===== src/rtl/sipo_pkg.sv =====
// Shared types and helpers for the sipo_rx serial receiver.
package sipo_pkg;

  typedef enum logic [0:0] {
    StIdle,
    StShift
  } state_e;

  function automatic int unsigned count_w(input int unsigned width);
    return $clog2(width);
  endfunction

endpackage


===== src/rtl/sipo_hold.sv =====
// Single-entry holding register with valid/ready handshake and sticky overrun flag.
module sipo_hold #(
  parameter int unsigned WIDTH = 8
) (
  input  logic             clk,
  input  logic             rst_n,
  input  logic [WIDTH-1:0] word,
  input  logic             word_done,
  input  logic             ready,
  input  logic             clr_ovr,
  output logic [WIDTH-1:0] data,
  output logic             valid,
  output logic             overrun
);

  logic [WIDTH-1:0] data_q, data_d;
  logic             valid_q, valid_d;
  logic             ovr_q, ovr_d;
  logic             ovr_set;

  always_comb begin
    data_d  = data_q;
    valid_d = valid_q;
    ovr_set = 1'b0;
    if (word_done) begin
      // A word arriving while the entry drains this cycle still fits.
      if (!valid_q || ready) begin
        data_d  = word;
        valid_d = 1'b1;
      end else begin
        ovr_set = 1'b1;
      end
    end else if (valid_q && ready) begin
      valid_d = 1'b0;
    end
  end

  always_comb begin
    ovr_d = ovr_q;
    if (ovr_set) begin
      ovr_d = 1'b1;
    end else if (clr_ovr) begin
      ovr_d = 1'b0;
    end
  end

  always_ff @(posedge clk or negedge rst_n) begin
    if (!rst_n) begin
      data_q  <= '0;
      valid_q <= 1'b0;
      ovr_q   <= 1'b0;
    end else begin
      data_q  <= data_d;
      valid_q <= valid_d;
      ovr_q   <= ovr_d;
    end
  end

  assign data    = data_q;
  assign valid   = valid_q;
  assign overrun = ovr_q;

endmodule


===== src/rtl/sipo_rx.sv =====
// Serial-in/parallel-out receiver: frames WIDTH bits on sof and hands words to sipo_hold.
module sipo_rx
  import sipo_pkg::*;
#(
  parameter int unsigned WIDTH     = 8,
  parameter bit          MSB_FIRST = 1'b1
) (
  input  logic             clk,
  input  logic             rst_n,
  input  logic             sin,
  input  logic             sin_en,
  input  logic             sof,
  output logic [WIDTH-1:0] data,
  output logic             valid,
  input  logic             ready,
  output logic             overrun,
  input  logic             clr_ovr,
  output logic             busy
);

  localparam int unsigned     CountW    = count_w(WIDTH);
  localparam logic [CountW-1:0] LastCount = CountW'(WIDTH - 1);

  state_e            state_q, state_d;
  logic [CountW-1:0] count_q, count_d;
  logic [WIDTH-1:0]  shift_q, shift_d;
  logic [WIDTH-1:0]  first_bit, shifted;
  logic              word_done;

  assign first_bit = MSB_FIRST ? {{(WIDTH-1){1'b0}}, sin} : {sin, {(WIDTH-1){1'b0}}};
  assign shifted   = MSB_FIRST ? {shift_q[WIDTH-2:0], sin} : {sin, shift_q[WIDTH-1:1]};

  always_comb begin
    state_d   = state_q;
    count_d   = count_q;
    shift_d   = shift_q;
    word_done = 1'b0;
    if (sin_en) begin
      unique case (state_q)
        StIdle: begin
          if (sof) begin
            shift_d = first_bit;
            count_d = CountW'(1);
            state_d = StShift;
          end
        end
        StShift: begin
          // A fresh sof mid-frame silently abandons the partial word.
          if (sof) begin
            shift_d = first_bit;
            count_d = CountW'(1);
          end else begin
            shift_d = shifted;
            if (count_q == LastCount) begin
              count_d   = '0;
              state_d   = StIdle;
              word_done = 1'b1;
            end else begin
              count_d = count_q + CountW'(1);
            end
          end
        end
        default: state_d = StIdle;
      endcase
    end
  end

  always_ff @(posedge clk or negedge rst_n) begin
    if (!rst_n) begin
      state_q <= StIdle;
      count_q <= '0;
      shift_q <= '0;
    end else begin
      state_q <= state_d;
      count_q <= count_d;
      shift_q <= shift_d;
    end
  end

  assign busy = (state_q == StShift);

  sipo_hold #(
    .WIDTH(WIDTH)
  ) u_hold (
    .clk      (clk),
    .rst_n    (rst_n),
    .word     (shift_d),
    .word_done(word_done),
    .ready    (ready),
    .clr_ovr  (clr_ovr),
    .data     (data),
    .valid    (valid),
    .overrun  (overrun)
  );

endmodule


===== config.mk =====
export PLATFORM = ihp-sg13g2
export DESIGN_NAME = sipo_rx
export DESIGN_NICKNAME = d
export VERILOG_FILES = /design/src/rtl/sipo_pkg.sv /design/src/rtl/sipo_hold.sv /design/src/rtl/sipo_rx.sv
export SDC_FILE = /design/constraint.sdc
export NUM_CORES = 1
export LEC_CHECK = 0
export ABC_AREA = 1
export ABC_CLOCK_PERIOD_IN_PS = 1000
export BUFFER_PORTS_ARGS = -buffer_cell sg13g2_buf_2
export CORE_MARGIN = 20
export CORE_UTILIZATION = 40
export CTS_BUF_LIST = sg13g2_buf_16
export DETAILED_ROUTE_END_ITERATION = 8
export PLACE_DENSITY = 0.74
export RECOVER_POWER = 100
export SYNTH_ARGS = -nofsm -noshare
export SYNTH_HDL_FRONTEND = slang
export SYNTH_SLANG_ARGS = --single-unit

===== constraint.sdc =====
create_clock -name clk -period 1 [get_ports clk]
set_input_delay 0 -clock clk [delete_from_list [all_inputs] [get_ports clk]]
set_output_delay 0 -clock clk [all_outputs]
set_load 0.03 [all_outputs]

==> summary.md, run 1 <==
| Metric | Value |
|---|---|
| Crit path to | `u_hold.data[4]` |
| Drt first pass iters | `4` |
| Worst Hold Margin | `0.0613 ns` |
| Clock transition at path regs | `0.02 ns` |
| Place WS | `0.0751 ns` |
| Skew final | `0.00109 ns` |
| Metal3 wire length | `1260 microns` |
| Total routed wirelength | `2850 microns` |
| DR DRC count | `0` |
| Yosys warns | `1` |
| Post-Synthesis Cells | `101` |
| Seq/Total Area, Yosys | `0.634` |
| Sequential Power Share | `0.526` |
| Setup TNS | `0 ns` |
| Commonest non-fill, non-tap cell in the layout | `nand2_1` |
| HP Class | `primary input to flop` |
| Die X | `105 microns` |
| Register-to-Register Path Depth | `6` |
| Critical path depth | `6` |
| R2R setup slack | `0.05 ns` |
| Ant diodes | `0` |
| Die area | `11100 sq um` |
| Status | `completed` |
| Max Cap Viol | `0` |
| Initial Utilization | `0.434` |
| Vias per cell | `5.36` |
| Post-synthesis cell type count | `15` |
| Final WS setup | `0.0520 ns` |
| P_int | `2190 uW` |
| CP top delay family | `simple AND/OR/NAND/NOR gates` |
| Ranking of synthesized cells by area | `dfrbpq_1 (63%), nand2_1 (20%), nand3_1 (5.3%)` |
| Routed length per instance | `21.3 microns` |
| TritonCTS clock tree | `built` |
| GRT Overall Usage | `0.0409` |
| Wire length on Metal2 | `1540 microns` |
| Fmax | `1050 MHz` |
| Post-synth top area share | `0.634` |
| Peak fanout along the critical path | `5` |
| Clk root buf | `buf_16` |
| Max-slew violations | `0` |
| Most frequent cells in the layout | `nand2_1 (46), dfrbpq_1 (22), buf_1 (22)` |
| Post-Route Utilization | `0.547` |
| Vias in the first global route | `761` |
| Port-buffer cells | `17` |
| Final Hold Vio Count | `0` |
| Clock share of power | `0.372` |
| Sw frac | `0.182` |
| Cell Chain, Critical Path | `nand2_1 > nor2b_1 > nand3_1 > buf_2 > nand2_1 > nand2_1` |
| Final #Nets | `141` |
| Netlist Area Pre-Place | `1700 sq um` |
| Yosys top cell by area | `dfrbpq_1` |
| Top_reg_cell synth | `dfrbpq_1` |
| Peak VDD IR | `0.00975 V` |
| Boundary Pins | `18` |
| Combinational power share | `0.102` |
| CP Data Required Time | `1.01 ns` |
| Layout area overhead | `26.0%` |
| Largest net degree at the start of global routing | `9` |
| Clock Latency Late Sink | `0.13 ns` |
| Worst Setup Start Kind | `flop` |
| Worst-margin pin slew | `0.223 ns` |
| Critical Path AT | `0.96 ns` |
| HPWL Detailed | `2090 microns` |
| Share of cells above drive strength 1 | `0.119` |
| DR iter-0 viols | `39` |
| Crit-path max cell delay | `0.20 ns` |
| NetSw | `487 uW` |
| CTS buffer count | `5` |
| Core Area | `3920 sq um` |
| CTS Sinks | `22` |
| GPL Wtd Cong | `0.495` |
| Crit Reg-Reg Endpoint | `u_hold.data[4]` |
| Via count | `718` |
| Rel. slew slack | `0.911` |
| Post-layout min period | `0.948 ns` |
| CP startpoint | `count_q[0]` |
| H-tree depth | `2` |
| Kind of critical path | `flop to flop` |
| Initial antenna violation count | `0` |
| Die H | `105 microns` |
| CP endpoint kind | `flop` |
| Period utilisation layout | `0.948` |
| Antenna Nets Post-Route | `0` |
| Maximum buffer depth of the clock tree | `2` |
| Metal4 routed WL | `49 microns` |
| First-pass GRT wire length | `4680 microns` |
| Max-fanout violation count | `0` |
| Row count | `16` |
| Post-synth net total | `108` |
| RR Startpoint | `count_q[0]` |
| Buf/Inv on CP | `1` |
| N_taps | `0` |
| Final setup fails | `0` |
| Syn_area_per_cell | `16.8 sq um` |
| CP max-delay cell | `dfrbpq_1` |
| Leak Pwr | `0.121 uW` |
| Power Density | `1250 nW/um^2` |
| Cell mode on critical path | `nand2_1` |
| Congestion Overflow GR | `0` |
| Synthesis-stage register bit count | `22` |
state kept, by name, indices dropped and copies added, names as in the netlist:
name / cells
u_hold.overrun: 1
count_q: 3
busy: 1
u_hold.data: 8
u_hold.valid: 1
shift_q: 8
power groups by stage:
stage,registers (uW),clock network (uW),logic (uW)
final,1410,996,273
after detailed placement,1410,0,272
after CTS,1410,1010,274
after global routing,1420,1050,309
after floorplan,1450,0,128
after global placement,1410,0,266
per-layer routing:
| metal | part of all wire | GRT usage | vias up |
|---|---|---|---|
| Metal1 | - | - | 404 |
| Metal2 | 0.54 | 0.0982 | 306 |
| Metal3 | 0.44 | 0.0691 | 8 |
| Metal4 | 0.017 | 0 | 0 |
| Metal5 | 0 | 0 | - |
cells in the mapped netlist (2+ instances only):
cell type	count
buf_1	2
dfrbpq_1	22
inv_1	3
nand2_1	46
nand2_2	2
nand3_1	10
nor2_1	4
nor2_2	2
nor2b_1	2
nor3_1	2
o21ai_1	2
worst min path at each step:
| stage | start | to | slack [ns] | depth (start not counted) |
|---|---|---|---|---|
| after floorplan | rst_n | busy | 0.1 | 0 |
| after global placement | clr_ovr | u_hold.overrun | 0.20 | 3 |
| after detailed placement | clr_ovr | u_hold.overrun | 0.20 | 3 |
| after CTS | clr_ovr | u_hold.overrun | 0.06 | 3 |
| after global routing | clr_ovr | u_hold.overrun | 0.09 | 3 |
| final | clr_ovr | u_hold.overrun | 0.06 | 3 |
worst min-delay path, delay by kind of cell:
family / cells / cell delay, ns
compound gates: 1 / 0.04
simple gates: 1 / 0.07
buf+inv: 1 / 0.05
cells by family after synthesis:
group                  synth area share
flip-flops                        0.634
AND/OR/NAND/NOR                   0.319
AO/OA/AOI/OAI                    0.0235
buffers and inverters            0.0235
through the flow:
step	std cells	total power [uW]	cell area [sq um]
5_1_grt	134	2780	2140
6_report	134	2680	2140
2_1_floorplan	101	1580	1700
3_3_place_gp	124	1680	1900
4_1_cts	131	2690	2130
3_5_place_dp	124	1690	1900
repair_timing:
action                                  4_1_cts  5_1_grt
resized for setup                             0        3
hold endpoints to repair                      0        0
endpoints found under the setup margin        0        8
setup buffers                                 0        3
hold buffers                                  0        0
cell type report:
cell class	count	area, sq um
clock buffer	5	227
clock inverter	2	10.9
multi-input combinational	73	582
timing repair buffer	29	229
sequential	22	1080
fill	233	1780
inverter	3	16.3
Power figures use the tool's default switching activity.
==> run 2, diff against run 1 <==
--- a/config.mk
+++ b/config.mk
@@ -13,7 +13,7 @@
 export CTS_BUF_LIST = sg13g2_buf_16
 export DETAILED_ROUTE_END_ITERATION = 8
 export PLACE_DENSITY = 0.74
-export RECOVER_POWER = 100
+export RECOVER_POWER = 25
 export SYNTH_ARGS = -nofsm -noshare
 export SYNTH_HDL_FRONTEND = slang
 export SYNTH_SLANG_ARGS = --single-unit
==> summary.md, run 2 (synthesized netlist as in run 1, its figures left out) <==
| Metric | Value |
|---|---|
| Via count | `707 (-1.5%)` |
| RR Startpoint | `count_q[0]` |
| HPWL Detailed | `2090 microns (unchanged)` |
| Period utilisation layout | `0.957 (+0.00912)` |
| Die X | `105 microns (unchanged)` |
| DR iter-0 viols | `49 (+26%)` |
| Fmax | `1040 MHz (-0.95%)` |
| Die area | `11100 sq um (unchanged)` |
| Skew final | `0.00105 ns (-0.0000313 ns)` |
| Final #Nets | `141 (unchanged)` |
| Register-to-Register Path Depth | `6 (unchanged)` |
| Row count | `16 (unchanged)` |
| Worst Setup Start Kind | `flop` |
| Most frequent cells in the layout | `nand2_1 (46), dfrbpq_1 (22), buf_2 (17)` |
| HP Class | `primary input to flop` |
| Worst-margin pin slew | `0.223 ns (-0.0000303 ns)` |
| Max-slew violations | `0 (unchanged)` |
| Drt first pass iters | `4 (unchanged)` |
| Die H | `105 microns (unchanged)` |
| Hold path startpoint | `clr_ovr` |
| Initial antenna violation count | `0 (unchanged)` |
| Peak VDD IR | `0.00895 V (-8.2%)` |
| Metal4 routed WL | `43 microns (-12%)` |
| Overall power | `2690 uW (+0.42%)` |
| Leak Pwr | `0.121 uW (+0.12%)` |
| Routed length per instance | `21.2 microns (-0.21%)` |
| Metal3 wire length | `1250 microns (-0.71%)` |
| Antenna Nets Post-Route | `0 (unchanged)` |
| Initial Utilization | `0.434 (unchanged)` |
| Peak fanout along the critical path | `5 (unchanged)` |
| Vias in the first global route | `761 (unchanged)` |
| Vias per cell | `5.28 (-1.5%)` |
| Final Hold Vio Count | `0 (unchanged)` |
| CP endpoint kind | `flop` |
| Congestion Overflow GR | `0 (unchanged)` |
| H-tree depth | `2 (unchanged)` |
| CTS Sinks | `22 (unchanged)` |
| Largest net degree at the start of global routing | `9 (unchanged)` |
| GPL Wtd Cong | `0.495 (unchanged)` |
| Hold endpoint | `u_hold.overrun` |
| Clock Latency Late Sink | `0.13 ns (about the same)` |
| WHS Path Cells | `3 (unchanged)` |
| Commonest non-fill, non-tap cell in the layout | `nand2_1` |
| Highest routed layer | `Metal4` |
| Max-fanout violation count | `0 (unchanged)` |
| TritonCTS clock tree | `built` |
| Final setup fails | `0 (unchanged)` |
| Layout area overhead | `27.2%` |
| Post-layout min period | `0.957 ns (+0.00912 ns)` |
| N_taps | `0 (unchanged)` |
| Rel. slew slack | `0.911 (about the same)` |
| Port-buffer cells | `17 (unchanged)` |
| Share of cells above drive strength 1 | `0.201 (+0.0821)` |
| Setup TNS | `0 ns (unchanged)` |
| Wire length on Metal2 | `1550 microns (+0.65%)` |
| Boundary Pins | `18 (unchanged)` |
| Post-Route Utilization | `0.552 (+0.00509)` |
| GRT Overall Usage | `0.0409 (unchanged)` |
| Critical Path AT | `0.97 ns (about the same)` |
| Power Density | `1240 nW/um^2 (-0.51%)` |
| First-pass GRT wire length | `4680 microns (unchanged)` |
| Kind of critical path | `flop to flop` |
| CP Data Required Time | `1.01 ns (about the same)` |
| Core Area | `3920 sq um (unchanged)` |
| Crit Reg-Reg Endpoint | `u_hold.data[4]` |
| Clock transition at path regs | `0.02 ns (about the same)` |
| DR DRC count | `0 (unchanged)` |
| R2R setup slack | `0.04 ns (about the same)` |
| Ant diodes | `0 (unchanged)` |
| Maximum buffer depth of the clock tree | `2 (unchanged)` |
| Clk root buf | `buf_16` |
| Status | `completed` |
| CTS buffer count | `5 (unchanged)` |
| Place WS | `0.0751 ns (unchanged)` |
| Total routed wirelength | `2850 microns (-0.21%)` |
| Final WS setup | `0.0428 ns (-0.00912 ns)` |
| Max Cap Viol | `0 (unchanged)` |
[run 2: changes by cell type in the layout (fill, tap and decap cells not counted)]
| cell | before | now |
|---|---|---|
| buf_1 | 22 | 11 |
| buf_2 | 6 | 17 |
[run 2: metal layers]
metal / up-vias / track usage
Metal1: 403 / -
Metal2: 294 / 0.0982
Metal3: 10 / 0.0691
Metal4: 0 / 0
Metal5: - / 0
[run 2: what timing repair did]
item | CTS | global route
hold buffers | 0 | 0
endpoints found under the setup margin | 0 | 8
setup buffers | 0 | 3
resized for setup | 0 | 3
[run 2: critical path: stages (launching register included)]
cell      delay, ns
dfrbpq_1       0.20
nand2_1        0.09
nor2b_1        0.15
nand3_1        0.16
buf_2          0.14
nand2_1        0.04
nand2_1        0.05
[run 2: power by group]
part | switching (uW) | total, uW | internal (uW)
sequential | 53.5 | 1410 | 1360
combinational | 171 | 284 | 113
clock | 263 | 996 | 733
[run 2: layout make-up]
class / instances / area, sq um
fillers: 228 / 1760
repair buffers: 29 / 249
clock inverters: 2 / 10.9
clock buffers: 5 / 227
flip-flops and latches: 22 / 1080
inverters: 3 / 16.3
multi-input cells: 73 / 582
[run 2: worst max-delay path by stage]
stage | start | end | slack [ns] | depth (start not counted)
5_1_grt | count_q[1] | u_hold.data[4] | -0.08 | 6
4_1_cts | busy | u_hold.data[1] | 0.05 | 7
6_report | count_q[0] | u_hold.data[4] | 0.04 | 6
3_3_place_gp | busy | u_hold.data[3] | 0.10 | 7
2_1_floorplan | busy | u_hold.data[0] | 0.07 | 6
3_5_place_dp | busy | u_hold.data[3] | 0.08 | 7
[run 2: through the flow]
stage	cells	hold WS [ns]	area (sq um)
detailed placement	124	0.200	1900
CTS	131	0.0566	2130
global placement	124	0.199	1900
global route	134	0.0876	2160
floorplan	101	0.0970	1700
finish	134	0.0609	2160
==> run 3, diff against run 2 <==
==> constraint.sdc (replaced) <==
create_clock -name clk -period 1 [get_ports clk]
set_input_delay 0.15 -clock clk [delete_from_list [all_inputs] [get_ports clk]]
set_output_delay 0.15 -clock clk [all_outputs]
set_load 0.03 [all_outputs]
==> summary.md, run 3 (synthesized netlist as in run 1, its figures left out) <==
| Metric | Value |
|---|---|
| Status | `completed` |
| Max-fanout violation count | `0 (unchanged)` |
| Count of hold-fix buffers inserted at cts | `0 (unchanged)` |
| Die H | `105 microns (unchanged)` |
| Post-Route Utilization | `0.553 (+0.00139)` |
| Clock transition at path regs | `0.02 ns (about the same)` |
| HP Class | `primary input to flop` |
| Period utilisation layout | `0.887 (-0.0706)` |
| Final #Nets | `140 (-0.71%)` |
| DR iter-0 viols | `40 (-18%)` |
| Worst Setup Start Kind | `flop` |
| Fmax | `1130 MHz (+8.0%)` |
| Die X | `105 microns (unchanged)` |
| Final instance area | `2170 sq um (+0.25%)` |
| Wire length on Metal2 | `1370 microns (-11%)` |
| Highest routed layer | `Metal5` |
| TritonCTS clock tree | `built` |
| CP Data Required Time | `1.01 ns (about the same)` |
| Core Area | `3920 sq um (unchanged)` |
| RSZ-0062 raised after global routing | `no` |
| Routed length per instance | `20.8 microns (-2.2%)` |
| Final WS setup | `0.113 ns (+0.0706 ns)` |
| Clock Latency Late Sink | `0.13 ns (about the same)` |
| Final Hold Vio Count | `0 (unchanged)` |
| Initial Utilization | `0.434 (unchanged)` |
| Ant diodes | `0 (unchanged)` |
| CP endpoint kind | `flop` |
| Antenna Nets Post-Route | `0 (unchanged)` |
| N_taps | `0 (unchanged)` |
| Largest net degree at the start of global routing | `9 (unchanged)` |
| Drt first pass iters | `4 (unchanged)` |
| CTS Sinks | `22 (unchanged)` |
| Peak fanout along the critical path | `4 (-1)` |
| Via count | `753 (+6.5%)` |
| Vias in the first global route | `777 (+2.1%)` |
| DR DRC count | `0 (unchanged)` |
| Layout area overhead | `27.5%` |
| GPL Wtd Cong | `0.493 (-0.28%)` |
| Most frequent cells in the layout | `nand2_1 (46), dfrbpq_1 (22), buf_2 (17)` |
| Skew final | `0.00147 ns (+0.000419 ns)` |
| Vias per cell | `5.66 (+7.3%)` |
| Critical Path AT | `0.90 ns (-0.07 ns)` |
| Post-Place Cell Area | `1900 sq um (about the same)` |
| Max Cap Viol | `0 (unchanged)` |
| Leak Pwr | `0.125 uW (+2.9%)` |
| Congestion Overflow GR | `0 (unchanged)` |
| Worst-margin pin slew | `0.219 ns (-0.00366 ns)` |
| Place WS | `0.0870 ns (+0.0118 ns)` |
| Port-buffer cells | `17 (unchanged)` |
| Metal3 wire length | `1330 microns (+5.9%)` |
| Post-layout min period | `0.887 ns (-0.0706 ns)` |
| Die area | `11100 sq um (unchanged)` |
| Final setup fails | `0 (unchanged)` |
| Boundary Pins | `18 (unchanged)` |
| Power Density | `1240 nW/um^2 (about the same)` |
| H-tree depth | `2 (unchanged)` |
| GRT Overall Usage | `0.0404 (-0.000480)` |
| Commonest non-fill, non-tap cell in the layout | `nand2_1` |
| Rel. slew slack | `0.913 (+0.00146)` |
| Initial antenna violation count | `0 (unchanged)` |
| Maximum buffer depth of the clock tree | `2 (unchanged)` |
| HPWL Detailed | `2050 microns (-1.5%)` |
| Setup TNS | `0 ns (unchanged)` |
| CTS buffer count | `5 (unchanged)` |
| Max-slew violations | `0 (unchanged)` |
| First-pass GRT wire length | `4660 microns (-0.47%)` |
| Row count | `16 (unchanged)` |
| Metal4 routed WL | `62 microns (+44%)` |
| Clk root buf | `buf_16` |
| Peak VDD IR | `0.0104 V (+16%)` |
| Total routed wirelength | `2760 microns (-2.9%)` |
| Kind of critical path | `flop to flop` |
| Share of cells above drive strength 1 | `0.211 (+0.00903)` |
==> run 3: repair_timing <==
item | CTS | global route
resized for setup | 0 | 1
endpoints found under the setup margin | 0 | 8
setup buffers | 0 | 2
==> run 3: worst paths after layout <==
path / from / end / slack [ns] / depth (start not counted)
setup / recovery: count_q[0] / u_hold.data[6] / 0.11 / 7
hold / removal: clr_ovr / u_hold.overrun / 0.20 / 3
setup reg to reg: count_q[0] / u_hold.data[6] / 0.11 / 7
hold reg to reg: u_hold.overrun / u_hold.overrun / 0.29 / 2
max in group asynchronous: rst_n / u_hold.data[6] / 0.46 / 2
min in group asynchronous: rst_n / shift_q[3] / 0.25 / 1
==> run 3: report_power, final <==
part           switching, uW  internal [uW]  total, uW
Sequential              51.2           1360       1410
Combinational            169            114        283
Clock                    274            733       1010
==> run 3: cell type report <==
cell class	count	area (sq um)
clock buffers	5	227
inverters	3	16.3
clock inverters	2	10.9
multi-input cells	73	586
flip-flops and latches	22	1080
repair buffers	28	250
fillers	210	1750
==> run 3: stage by stage <==
stage / hold slack [ns] / total power (uW) / cells
after detailed placement: 0.285 / 1680 / 124
after global routing: 0.224 / 2790 / 133
after CTS: 0.202 / 2690 / 131
after floorplan: 0.247 / 1580 / 101
final: 0.205 / 2700 / 133
after global placement: 0.281 / 1670 / 124
==> run 3: layer usage <==
layer,up-vias,global-route usage
Metal3,14,0.0661
Metal1,401,-
Metal4,2,0
Metal5,-,0
Metal2,336,0.100
==> run 3: worst max-delay path, cell delays in order, from the launching register on <==
cell	delay [ns]
dfrbpq_1	0.20
nand2_1	0.09
nor2b_2	0.09
nand3_1	0.11
buf_1	0.10
buf_1	0.08
nand2_1	0.04
nand2_1	0.05
